==> src/rtl/x_23k640_pkg.sv <==
// Shared constants, state encoding and frame builder for the 23K640 SPI master.
package x_23k640_pkg;

    localparam logic [7:0] INSTR_READ  = 8'h03;
    localparam logic [7:0] INSTR_WRITE = 8'h02;
    localparam logic [7:0] INSTR_WRSR  = 8'h01;

    // Status register value: byte mode, HOLD disabled
    localparam logic [7:0] SR_INIT_VAL = 8'h01;

    localparam int FRAME_BITS = 32;
    localparam int INIT_BITS  = 16;
    localparam int CNT_W      = 8;

    typedef enum logic [1:0] {
        ST_INIT,
        ST_IDLE,
        ST_SHIFT,
        ST_END
    } state_e;

    // Build the 32-bit {instr, addr, data} shift frame for a byte access
    function automatic logic [31:0] build_frame(input logic        rd_n_wr,
                                                input logic [15:0] addr,
                                                input logic [7:0]  wdata);
        logic [7:0] instr;
        instr = rd_n_wr ? INSTR_READ : INSTR_WRITE;
        return {instr, addr, wdata};
    endfunction

endpackage

==> src/rtl/x_23k640_sck_gen.sv <==
// Half-period timer for the SPI clock. Emits one-cycle rise/fall strobes while
// enabled; counter and phase restart from zero whenever the enable drops so the
// first rise always lands p_clk_div cycles after enable goes high.
module x_23k640_sck_gen
    import x_23k640_pkg::*;
#(
    parameter int p_clk_div = 4
) (
    input  logic i_clk,
    input  logic i_rst,
    input  logic i_en,
    output logic o_rise,
    output logic o_fall
);

    localparam logic [CNT_W-1:0] LAST = CNT_W'(p_clk_div - 1);

    logic [CNT_W-1:0] cnt_q, cnt_d;
    logic             phase_q, phase_d;
    logic             wrap;

    // Next-count and strobe decode
    always_comb begin
        wrap    = i_en && (cnt_q == LAST);
        cnt_d   = cnt_q;
        phase_d = phase_q;
        if (!i_en) begin
            cnt_d   = '0;
            phase_d = 1'b0;
        end else if (wrap) begin
            cnt_d   = '0;
            phase_d = ~phase_q;
        end else begin
            cnt_d = cnt_q + CNT_W'(1);
        end
        o_rise = wrap && !phase_q;
        o_fall = wrap && phase_q;
    end

    // Counter and phase registers
    always_ff @(posedge i_clk) begin
        if (i_rst) begin
            cnt_q   <= '0;
            phase_q <= 1'b0;
        end else begin
            cnt_q   <= cnt_d;
            phase_q <= phase_d;
        end
    end

endmodule

==> src/rtl/x_23k640.sv <==
// SPI master for one 23K640 serial SRAM in byte mode.
// Optional build macro X_23K640_MODE_INIT_EN: when defined, a WRSR (01 01)
// transaction is issued after reset before any request is accepted.
//
// state    | meaning
// ---------+-----------------------------------------------------------
// ST_INIT  | load the WRSR init frame (only reachable with the macro)
// ST_IDLE  | wait for i_valid, accept and load the request frame
// ST_SHIFT | CS low, 2 * nbits SCK half-periods, MSB first
// ST_END   | CS high for p_clk_div cycles before the next request
module x_23k640
    import x_23k640_pkg::*;
#(
    parameter int p_clk_div = 4
) (
    input  logic       i_clk,
    input  logic       i_rst,
    input  logic       i_valid,
    input  logic       i_rd_n_wr,
    input  logic [15:0] i_addr,
    input  logic [7:0] i_wdata,
    output logic       o_accept,
    output logic       o_ready,
    output logic [7:0] o_rdata,
    output logic       o_sck,
    output logic       o_cs_n,
    output logic       o_mosi,
    input  logic       i_miso
);

    localparam logic [CNT_W-1:0] END_LAST = CNT_W'(p_clk_div - 1);

`ifdef X_23K640_MODE_INIT_EN
    localparam state_e RESET_STATE = ST_INIT;
`else
    localparam state_e RESET_STATE = ST_IDLE;
`endif

    state_e           state_q, state_d;
    logic [31:0]      sr_q, sr_d;
    logic [7:0]       rx_q, rx_d;
    logic [4:0]       bit_cnt_q, bit_cnt_d;
    logic [CNT_W-1:0] end_cnt_q, end_cnt_d;
    logic             sck_q, sck_d;
    logic             cs_n_q, cs_n_d;
    logic             ready_q, ready_d;
    logic [7:0]       rdata_q, rdata_d;
    logic             is_rd_q, is_rd_d;
    logic             init_q, init_d;
    logic             sck_en;
    logic             sck_rise;
    logic             sck_fall;

    assign sck_en = (state_q == ST_SHIFT);

    x_23k640_sck_gen #(
        .p_clk_div (p_clk_div)
    ) u_sck_gen (
        .i_clk  (i_clk),
        .i_rst  (i_rst),
        .i_en   (sck_en),
        .o_rise (sck_rise),
        .o_fall (sck_fall)
    );

    // Next-state, shift and handshake logic
    always_comb begin
        state_d   = state_q;
        sr_d      = sr_q;
        rx_d      = rx_q;
        bit_cnt_d = bit_cnt_q;
        end_cnt_d = end_cnt_q;
        sck_d     = sck_q;
        cs_n_d    = cs_n_q;
        ready_d   = 1'b0;
        rdata_d   = rdata_q;
        is_rd_d   = is_rd_q;
        init_d    = init_q;
        o_accept  = 1'b0;

        case (state_q)
            ST_INIT: begin
                sr_d      = {INSTR_WRSR, SR_INIT_VAL, 16'h0000};
                bit_cnt_d = 5'(INIT_BITS - 1);
                cs_n_d    = 1'b0;
                is_rd_d   = 1'b0;
                init_d    = 1'b1;
                state_d   = ST_SHIFT;
            end
            ST_IDLE: begin
                // Gated by reset so a request is never acknowledged and then lost
                if (i_valid && !i_rst) begin
                    o_accept  = 1'b1;
                    sr_d      = build_frame(i_rd_n_wr, i_addr, i_wdata);
                    bit_cnt_d = 5'(FRAME_BITS - 1);
                    cs_n_d    = 1'b0;
                    is_rd_d   = i_rd_n_wr;
                    init_d    = 1'b0;
                    state_d   = ST_SHIFT;
                end
            end
            ST_SHIFT: begin
                if (sck_rise) begin
                    sck_d = 1'b1;
                    rx_d  = {rx_q[6:0], i_miso};
                end
                if (sck_fall) begin
                    sck_d = 1'b0;
                    if (bit_cnt_q == 5'd0) begin
                        cs_n_d    = 1'b1;
                        end_cnt_d = END_LAST;
                        state_d   = ST_END;
                        if (!init_q) begin
                            ready_d = 1'b1;
                            if (is_rd_q) begin
                                rdata_d = rx_q;
                            end
                        end
                    end else begin
                        bit_cnt_d = bit_cnt_q - 5'd1;
                        sr_d      = {sr_q[30:0], 1'b0};
                    end
                end
            end
            ST_END: begin
                if (end_cnt_q == '0) begin
                    state_d = ST_IDLE;
                end else begin
                    end_cnt_d = end_cnt_q - CNT_W'(1);
                end
            end
            default: begin
                state_d = ST_IDLE;
            end
        endcase
    end

    // State and datapath registers
    always_ff @(posedge i_clk) begin
        if (i_rst) begin
            state_q   <= RESET_STATE;
            sr_q      <= '0;
            rx_q      <= '0;
            bit_cnt_q <= '0;
            end_cnt_q <= '0;
            sck_q     <= 1'b0;
            cs_n_q    <= 1'b1;
            ready_q   <= 1'b0;
            rdata_q   <= '0;
            is_rd_q   <= 1'b0;
            init_q    <= 1'b0;
        end else begin
            state_q   <= state_d;
            sr_q      <= sr_d;
            rx_q      <= rx_d;
            bit_cnt_q <= bit_cnt_d;
            end_cnt_q <= end_cnt_d;
            sck_q     <= sck_d;
            cs_n_q    <= cs_n_d;
            ready_q   <= ready_d;
            rdata_q   <= rdata_d;
            is_rd_q   <= is_rd_d;
            init_q    <= init_d;
        end
    end

    // MOSI is the frame MSB, forced low whenever CS is not driven
    assign o_mosi  = sr_q[31] && (state_q == ST_SHIFT);
    assign o_sck   = sck_q;
    assign o_cs_n  = cs_n_q;
    assign o_ready = ready_q;
    assign o_rdata = rdata_q;

endmodule

==> config.mk <==
export PLATFORM = ihp-sg13g2
export DESIGN_NAME = x_23k640
export DESIGN_NICKNAME = d
export VERILOG_FILES = /design/src/rtl/x_23k640_pkg.sv /design/src/rtl/x_23k640_sck_gen.sv /design/src/rtl/x_23k640.sv
export SDC_FILE = /design/constraint.sdc
export NUM_CORES = 1
export LEC_CHECK = 0
export BUFFER_PORTS_ARGS = -buffer_cell sg13g2_buf_2
export CAP_MARGIN = 20
export CORE_UTILIZATION = 53
export DETAILED_ROUTE_END_ITERATION = 7
export MAX_ROUTING_LAYER = Metal4
export PLACE_DENSITY = 0.78
export SLEW_MARGIN = 25
export SYNTH_ARGS = -nofsm -noshare
export SYNTH_HDL_FRONTEND = slang
export SYNTH_SLANG_ARGS = --single-unit
==> constraint.sdc <==
create_clock -name i_clk -period 1.2 [get_ports i_clk]
set_input_delay 0.3 -clock i_clk [delete_from_list [all_inputs] [get_ports i_clk]]
set_output_delay 0.3 -clock i_clk [all_outputs]
set_load 0.005 [all_outputs]
==> flow_metrics.py, run 1 <==
metrics = {
    "run_status": {
        "status": "finished, violations left",
        "violations": "fanout limit, setup timing",
    },
    "detailed_routing": {
        "route.metal3.wl_um": 5220,
        "routedWlPerCell_um": 22.8,
        "wl_metal2_um": 7970,
        "route.vias.total": 3427,
        "drt-pass1-iter-count": 4,
        "ant_nets": 0,
        "metal4_length_um": 356,
        "drc_errors": 0,
        "drtIter0Drc": 213,
        "routed_wl_um": 13500,
        "viasPerCell": 5.76,
    },
    "floorplanning": {
        "dieArea_um2": 22100,
        "chipWidth_um": 149,
        "core_um2": 12400,
        "n_tap_cell": 0,
        "core.rowCount": 29,
        "start_util_pct": 55.1,
        "die_y_um": 149,
        "num_io_pins": 42,
    },
    "yosys": {
        "avgSynthCellArea_um2": 17.3,
        "yosysMostFrequentCell": "dfrbpq_1",
        "yosysUniqueCellTypes": 35,
        "ys_ff_latch": 77,
        "synth_top_cell_area_share_pct": 55.1,
        "syn-cell-area_um2": 6850,
        "ys.flop_type": "dfrbpq_1",
        "synth_top_cells_by_count": "dfrbpq_1 (77), a21oi_1 (60), nand2_1 (43)",
        "yosys.area.top_type": "dfrbpq_1",
        "synthCells": 396,
        "ys_seq_area_share_pct": 55.1,
        "synth_area_leaders": "dfrbpq_1 (55%), a21oi_1 (8.0%), nand3_1 (5.2%), nand2_1 (4.6%), a22oi_1 (3.8%)",
        "yosysWarnings": 1,
    },
    "place": {
        "port_buffers": 41,
        "hpwl_um": 9570,
        "placedCellCount": 551,
        "place.gp.congestion": 0.626,
        "postPlaceCellArea_um2": 8070,
        "pre_cts_ws_ns": -0.0476,
    },
    "worst_setup_path": {
        "start_kind": "flop",
        "critPathSlowestCell": "dfrbpq_2",
        "critPathMaxStageDelay_ns": 0.20,
        "endpoint": "o_mosi",
        "r2r_start": "u_sck_gen.cnt_q[5]",
        "ff2ff_path_depth": 7,
        "critPathCaptureType": "output pin",
        "r2r_slack_ns": -0.03,
        "path_max_fanout": 4,
        "worstPathArrival_ns": 0.97,
        "crit_type": "reg2out",
        "path_cells": "buf_2, nor2b_2, buf_2, and2_1, buf_2",
        "worst_path_most_repeated_cell": "buf_2",
        "cp-startpoint": "state_q[0]",
        "worstReg2RegEnd": "o_rdata[7]",
        "critPathRequiredTime_ns": 0.90,
    },
    "clock_tree": {
        "cts_sinks": 77,
        "hold_buffers": 0,
        "cts_buffer_depth": 2,
        "clock_latency_ns": 0.34,
        "cts_tree": "built",
        "clk_pin_slew_worst_paths_ns": 0.03,
        "numCtsBuffers": 17,
        "cts-root-buf": "buf_4",
        "htreeDepth": 4,
    },
    "global_route": {
        "track_usage_pct": 11.9,
        "grt_pass1_wl_um": 21600,
        "overflow": 0,
        "grt_pass1_vias": 3494,
        "grtUsagemetal3_pct": 11.9,
        "grt_max_degree": 17,
        "grtUsagemetal4_pct": 0.125,
        "busiest_layer": "Metal2",
        "grt_use_metal2_pct": 23.8,
        "antenna_found_initial": 0,
    },
    "sta": {
        "timing.fmax_mhz": 790,
        "setup_viol": 32,
        "fin_skew_ns": 0.00362,
        "finalCritPeriodShare_pct": 105,
        "slew_headroom_pct": 91.1,
        "whs_ns": 0.130,
        "setup_tns_ns": -0.536,
        "period_minus_slack_ns": 1.27,
        "fin_ws_ns": -0.0655,
        "finalHoldViolations": 0,
        "tightest_slew_ns": 0.223,
        "rsz0062_at_grt": "yes",
        "fanout_violations": 1,
        "slew_viol_final": 0,
    },
    "finish": {
        "drive_gt1_share_pct": 29.6,
        "final_cells": 595,
        "fin_util_pct": 74.3,
        "nFillCells": 544,
        "nets": 623,
        "num_antenna_cells": 0,
        "area_delta_synth_final_pct": 34.8,
        "fin_area_um2": 9230,
    },
    "hold_path": {
        "hold_class": "in2reg",
        "min_path_cells": 3,
    },
    "power": {
        "power_density_nw_per_um2": 620,
        "p_leak_nw": 261,
        "p_total_mw": 5.72,
        "vdd_drop_max_mv": 15.8,
    },
    "flow_run": {
        "max_cap_violations": 0,
    },
}
[metal layers]
layer	vias to the layer above	part of all wire (%)
Metal1	1805	-
Metal2	1555	59
Metal3	67	39
Metal4	0	2.6
Metal5	-	0
[worst min path at each step]
stage | slack [ns] | startpoint | to
finish | 0.13 | i_wdata[0] | sr_q[0]
CTS | 0.12 | i_wdata[0] | sr_q[0]
global route | 0.12 | i_wdata[0] | sr_q[0]
global placement | 0.27 | u_sck_gen.cnt_q[0] | u_sck_gen.cnt_q[0]
detailed placement | 0.27 | u_sck_gen.cnt_q[0] | u_sck_gen.cnt_q[0]
floorplan | 0.25 | init_q | o_ready
[sequential cells by signal (all words and copies together) (netlist names), 2 cells and up]
| signal | flops |
|---|---|
| bit_cnt_q | 5 |
| end_cnt_q | 8 |
| o_rdata | 8 |
| rx_q | 8 |
| sr_q | 32 |
| state_q | 2 |
| u_sck_gen.cnt_q | 8 |
[cells in the final DEF, fill, tap and decap left out, drive strengths merged, types with 2 or more instances in the layout]
cell type  netlist  routed
and3             3       3
a21o             5       5
nand4            2       2
tiehi            1      77
nor3             9       9
nor4            12      12
xnor2            4       4
xor2             4       4
nand3           39      39
nor2b            7       7
dfrbpq          77      77
nand2           44      44
and2             5       5
buf             30     150
o21ai           24      24
or3              2       2
a21oi           60      60
or4              3       3
nor2            21      21
a22oi           24      24
inv              8      11
nand2b           7       7
[report_power, final]
group | switching [mW] | internal [mW] | total (mW)
clock network | 0.683 | 1.01 | 1.70
logic | 0.248 | 0.180 | 0.429
registers | 0.0291 | 3.56 | 3.59
total | 0.961 | 4.76 | 5.72
[worst max-delay path, delay by kind of cell, from the launching register on]
family | cells | cell delay (ns)
buffers and inverters | 3 | 0.26
flip-flops | 1 | 0.20
AND/OR/NAND/NOR | 2 | 0.17
[kinds of logic (layout without fill, tap and decap cells)]
| group | count (synthesis) | after routing | synth area share [%] |
|---|---|---|---|
| compound gates | 114 | 114 | 16.1 |
| flops | 77 | 77 | 55.1 |
| other cells | 1 | 77 | 0.106 |
| simple gates | 157 | 157 | 21.0 |
| buf+inv | 38 | 161 | 5.80 |
| mux | 1 | 1 | 0.265 |
| xor+xnor | 8 | 8 | 1.70 |
[layout make-up]
class	count	area, um^2	share of cell area, %
clock inverter	3	16.3	0.177
timing repair buffer	133	1500	16.2
clock buffer	17	392	4.25
sequential	77	3780	41.0
inverter	8	43.5	0.472
tie	77	559	6.05
multi-input combinational	280	2940	31.9
[what timing repair did]
action / 4_1_cts / 5_1_grt
pin swaps: 11 / 73
resized for setup: 13 / 89
setup buffers: 17 / 8
endpoints found under the setup margin: 17 / 68
(Power assumes the default switching activity.)
==> run 2: changes to the inputs <==
Settings changed: TNS_END_PERCENT set to 30.
==> flow_metrics.py, run 2 (same netlist as run 1, synthesis figures left out) <==
metrics = {
    "run_status": {
        "status": "finished, violations left",
        "violations": "fanout limit, setup timing",
    },
    "floorplanning": {
        "core.rowCount": 29,
        "num_io_pins": 42,
        "die_y_um": 149,
        "dieArea_um2": 22100,
        "core_um2": 12400,
        "start_util_pct": 55.1,
        "chipWidth_um": 149,
        "n_tap_cell": 0,
    },
    "detailed_routing": {
        "wl_metal2_um": 7520,
        "routedWlPerCell_um": 22.2,
        "drc_errors": 0,
        "route.metal3.wl_um": 5140,
        "route.vias.total": 3355,
        "metal4_length_um": 447,
        "drt-pass1-iter-count": 4,
        "drtIter0Drc": 227,
        "routed_wl_um": 13100,
        "viasPerCell": 5.68,
        "ant_nets": 0,
    },
    "sta": {
        "tightest_slew_ns": 0.227,
        "setup_tns_ns": -0.335,
        "finalCritPeriodShare_pct": 104,
        "slew_viol_final": 0,
        "whs_ns": 0.140,
        "finalHoldViolations": 0,
        "fanout_violations": 1,
        "timing.fmax_mhz": 803,
        "setup_viol": 24,
        "rsz0062_at_grt": "yes",
        "fin_skew_ns": 0.0116,
        "fin_ws_ns": -0.0459,
        "slew_headroom_pct": 90.9,
        "period_minus_slack_ns": 1.25,
    },
    "place": {
        "port_buffers": 41,
        "hpwl_um": 9570,
        "pre_cts_ws_ns": -0.0476,
        "placedCellCount": 551,
        "place.gp.congestion": 0.626,
    },
    "clock_tree": {
        "cts-root-buf": "buf_4",
        "clock_latency_ns": 0.34,
        "numCtsBuffers": 17,
        "cts_buffer_depth": 2,
        "clk_pin_slew_worst_paths_ns": 0.03,
        "htreeDepth": 4,
        "cts_sinks": 77,
        "cts_tree": "built",
    },
    "finish": {
        "largest_register_ff_count": 32,
        "final_cells": 591,
        "drive_gt1_share_pct": 23.0,
        "num_antenna_cells": 0,
        "nFillCells": 572,
        "final_common_cell": "tiehi",
        "top_register": "sr_q",
        "area_delta_synth_final_pct": 30.9,
        "layout_common_cells": "tiehi (77), dfrbpq_1 (74), buf_1 (54)",
        "nets": 619,
    },
    "worst_setup_path": {
        "cp_top_family": "simple AND/OR/NAND/NOR gates",
        "worstPathArrival_ns": 0.95,
        "worst_path_most_repeated_cell": "buf_2",
        "path_cells": "buf_2, nor2b_2, and3_2, buf_2",
        "start_kind": "flop",
        "cp.buffers_inverters": 2,
        "critPathCaptureType": "output pin",
        "critPathRequiredTime_ns": 0.90,
        "path_max_fanout": 4,
        "crit_type": "reg2out",
        "critPathSlowestCell": "dfrbpq_2",
        "critPathMaxStageDelay_ns": 0.20,
    },
    "global_route": {
        "grt_max_degree": 17,
        "overflow": 0,
        "grt_pass1_vias": 3467,
        "grt_pass1_wl_um": 21300,
        "antenna_found_initial": 0,
        "grtUsagemetal3_pct": 11.9,
        "grt_use_metal2_pct": 23.3,
        "grtUsagemetal4_pct": 0.125,
        "busiest_layer": "Metal2",
        "track_usage_pct": 11.8,
    },
    "power": {
        "p_leak_nw": 270,
        "power_density_nw_per_um2": 635,
        "vdd_drop_max_mv": 14.6,
        "p_total_mw": 5.69,
    },
    "flow_run": {
        "max_cap_violations": 0,
    },
    "hold_path": {
        "hold_class": "in2reg",
    },
}
## run 2: final cells by class
class | count | area (um^2) | share of cell area [%]
Timing Repair Buffer | 129 | 1360 | 15.1
Tie cell | 77 | 559 | 6.24
Clock inverter | 3 | 16.3 | 0.182
Inverter | 8 | 43.5 | 0.486
Clock buffer | 17 | 392 | 4.37
Sequential cell | 77 | 3780 | 42.2
Multi-Input combinational cell | 280 | 2820 | 31.4
## run 2: worst register-to-register path, stage delays in order (launching register included)
cell	delay, ns
dfrbpq_2	0.19
nor4_2	0.24
nand2_2	0.16
nor3_2	0.14
buf_8	0.13
buf_8	0.09
a22oi_1	0.08
a21oi_1	0.09
## run 2: power breakdown
group          switching (mW)  internal, mW
combinational           0.237         0.174
sequential             0.0281          3.56
clock                   0.676          1.01
## run 2: final timing paths
check / start / to / slack [ns] / cells after the start
worst max-delay path: state_q[0] / o_accept / -0.05 / 4
worst min register to register: u_sck_gen.cnt_q[0] / u_sck_gen.cnt_q[0] / 0.28 / 1
worst min-delay path: i_wdata[0] / sr_q[0] / 0.14 / 3
worst max register to register: u_sck_gen.cnt_q[4] / sr_q[7] / -0.04 / 7
## run 2: stage by stage
stage               util [%]  instance area (um^2)
finish                  72.2                  8960
CTS                     69.3                  8610
detailed placement      65.0                  8070
global placement        65.0                  8070
global route            72.2                  8960
floorplan                  -                  7400
## run 2: routing by layer
layer / vias up / part of all wire, %
Metal2: 1472 / 57
Metal1: 1794 / -
Metal5: - / 0
Metal4: 0 / 3.4
Metal3: 89 / 39
## run 2: what timing repair did
item                                   in CTS  in global routing
resized for setup                          11                 47
endpoints found under the hold margin       0                  0
hold buffers                                0                  0
gates cloned                                0                  0
setup buffers                              14                  6
pin swaps                                   5                 27
setup endpoints to repair                  17                 68
==> run 3: changes to the inputs <==
Settings changed: CELL_PAD_IN_SITES_DETAIL_PLACEMENT set to 1, CELL_PAD_IN_SITES_GLOBAL_PLACEMENT set to 1, CORE_UTILIZATION 53 to 43, PLACE_DENSITY 0.78 to unset, PLACE_DENSITY_LB_ADDON set to 0.1.
==> flow_metrics.py, run 3 (same netlist as run 1, synthesis figures left out) <==
metrics = {
    "run_status": {
        "status": "finished, violations left",
        "violations": "fanout limit, setup timing",
    },
    "floorplanning": {
        "chipWidth_um": 161,
        "dieArea_um2": 26000,
        "start_util_pct": 43.7,
        "core_um2": 15700,
        "core.rowCount": 33,
        "n_tap_cell": 0,
        "die_y_um": 161,
        "num_io_pins": 42,
    },
    "sta": {
        "fin_skew_ns": 0.00352,
        "fin_ws_ns": -0.0895,
        "finalHoldViolations": 0,
        "setup_viol": 28,
        "rsz0062_at_grt": "yes",
        "slew_viol_final": 0,
        "timing.fmax_mhz": 775,
        "setup_tns_ns": -0.870,
        "tightest_slew_ns": 0.213,
        "finalCritPeriodShare_pct": 107,
        "fanout_violations": 1,
        "slew_headroom_pct": 91.5,
        "period_minus_slack_ns": 1.29,
    },
    "worst_setup_path": {
        "path_cells": "buf_8, nor2b_2, and3_1, buf_8, buf_8",
        "r2r_start": "state_q[0]",
        "ff2ff_path_depth": 10,
        "path_max_fanout": 2,
        "cp_num_cells": 5,
        "crit_type": "reg2out",
        "endpoint": "o_accept",
        "r2r_slack_ns": -0.05,
        "critPathSlowestCell": "dfrbpq_2",
        "start_kind": "flop",
        "cp_top_family": "simple AND/OR/NAND/NOR gates",
        "critPathMaxStageDelay_ns": 0.19,
        "critPathCaptureType": "output pin",
        "cp.buffers_inverters": 3,
        "worstPathArrival_ns": 0.99,
        "worstReg2RegEnd": "sr_q[15]",
        "cp-startpoint": "state_q[0]",
        "critPathRequiredTime_ns": 0.90,
        "worst_path_most_repeated_cell": "buf_8",
    },
    "finish": {
        "final_common_cell": "tiehi",
        "fin_util_pct": 57.9,
        "top_register": "sr_q",
        "num_antenna_cells": 0,
        "drive_gt1_share_pct": 20.5,
        "final_cells": 600,
        "largest_register_ff_count": 32,
        "fin_area_um2": 9090,
        "layout_common_cells": "tiehi (77), dfrbpq_1 (74), buf_1 (58)",
        "area_delta_synth_final_pct": 32.8,
        "nets": 628,
    },
    "detailed_routing": {
        "viasPerCell": 5.56,
        "drt-pass1-iter-count": 4,
        "ant_nets": 0,
        "drtIter0Drc": 158,
        "drc_errors": 0,
        "metal4_length_um": 199,
        "wl_metal2_um": 8050,
        "route.metal3.wl_um": 5790,
        "routed_wl_um": 14000,
        "route.vias.total": 3335,
        "routedWlPerCell_um": 23.4,
    },
    "power": {
        "p_leak_nw": 409,
        "swShare_pct": 16.5,
        "vdd_drop_max_mv": 6.57,
        "power.internal_mw": 4.77,
        "power_frac_seq_pct": 62.9,
        "switching_power_uw": 942,
        "pwr-share-clk_pct": 29.5,
        "combPwrFrac_pct": 7.6,
        "power_density_nw_per_um2": 628,
    },
    "clock_tree": {
        "cts_buffer_depth": 2,
        "cts-root-buf": "buf_4",
        "clock_latency_ns": 0.33,
        "htreeDepth": 4,
        "clk_pin_slew_worst_paths_ns": 0.03,
        "numCtsBuffers": 17,
        "cts_sinks": 77,
        "cts_tree": "built",
    },
    "place": {
        "place.gp.congestion": 0.610,
        "postPlaceCellArea_um2": 8260,
        "hpwl_um": 10400,
        "port_buffers": 41,
        "pre_cts_ws_ns": -0.170,
        "placedCellCount": 562,
    },
    "global_route": {
        "overflow": 0,
        "grt_pass1_vias": 3672,
        "antenna_found_initial": 0,
        "track_usage_pct": 10.6,
        "grt_max_degree": 17,
        "grt_pass1_wl_um": 22800,
    },
    "hold_path": {
        "hold_class": "in2reg",
    },
    "flow_run": {
        "max_cap_violations": 0,
    },
}
[run 3: cell count changes in the layout (fill, tap and decap cells not counted), moves of 3 or more]
cell,change
nand2_1,+10
buf_8,+8
a21oi_1,+4
nand2_2,-10
a21oi_2,-4
buf_1,+4
buf_2,-3
[run 3: stage by stage]
stage	power (mW)	hold slack [ns]
floorplan	3.83	0.251
global placement	3.99	0.268
detailed placement	4.01	0.272
CTS	5.76	0.131
global route	5.92	0.122
finish	5.71	0.140
[run 3: what timing repair did]
item	4_1_cts	5_1_grt
resized for setup	26	17
setup buffers	20	2
cloned	0	0
setup endpoints to repair	52	72
hold buffers	0	0
pin swaps	19	9
[run 3: per-layer routing]
layer   GRT usage, %  share of wire [%]  vias up
Metal2          20.0                 57     1501
Metal5             -                  0        -
Metal4         0.157                1.4        0
Metal3          11.3                 41       36
Metal1             -                  -     1798
[run 3: power by group through the flow]
stage	Clock (mW)	Combinational [mW]	Sequential (mW)
2_1_floorplan	0	0.207	3.62
3_3_place_gp	0	0.369	3.63
3_5_place_dp	0	0.378	3.63
4_1_cts	1.73	0.433	3.59
5_1_grt	1.84	0.484	3.60
6_report	1.68	0.435	3.59
[run 3: worst register-to-register path, stage by stage (launching register included)]
cell and delay (ns):
dfrbpq_2 0.19, buf_2 0.10, nor2b_2 0.10, buf_1 0.10, and3_1 0.13, nand4_1 0.10
buf_4 0.13, buf_8 0.09, buf_8 0.07, nand3_1 0.06, a21oi_2 0.06
[run 3: layout make-up]
class                           instances  area, um^2
Fill cell                            1035        6600
Clock inverter                          3        16.3
Clock buffer                           17         392
Inverter                                8        43.5
Tie cell                               77         559
Timing Repair Buffer                  138        1550
Multi-Input combinational cell        280        2760
Sequential cell                        77        3780
[run 3: how the worst min path moves through the flow]
stage          slack [ns]          startpoint                  to  depth (start not counted)
2_1_floorplan        0.25              init_q             o_ready                          1
3_3_place_gp         0.27  u_sck_gen.cnt_q[0]  u_sck_gen.cnt_q[0]                          1
3_5_place_dp         0.27  u_sck_gen.cnt_q[0]  u_sck_gen.cnt_q[0]                          1
4_1_cts              0.13              i_miso             rx_q[0]                          3
5_1_grt              0.12              i_miso             rx_q[0]                          3
6_report             0.14          i_wdata[0]             sr_q[0]                          3
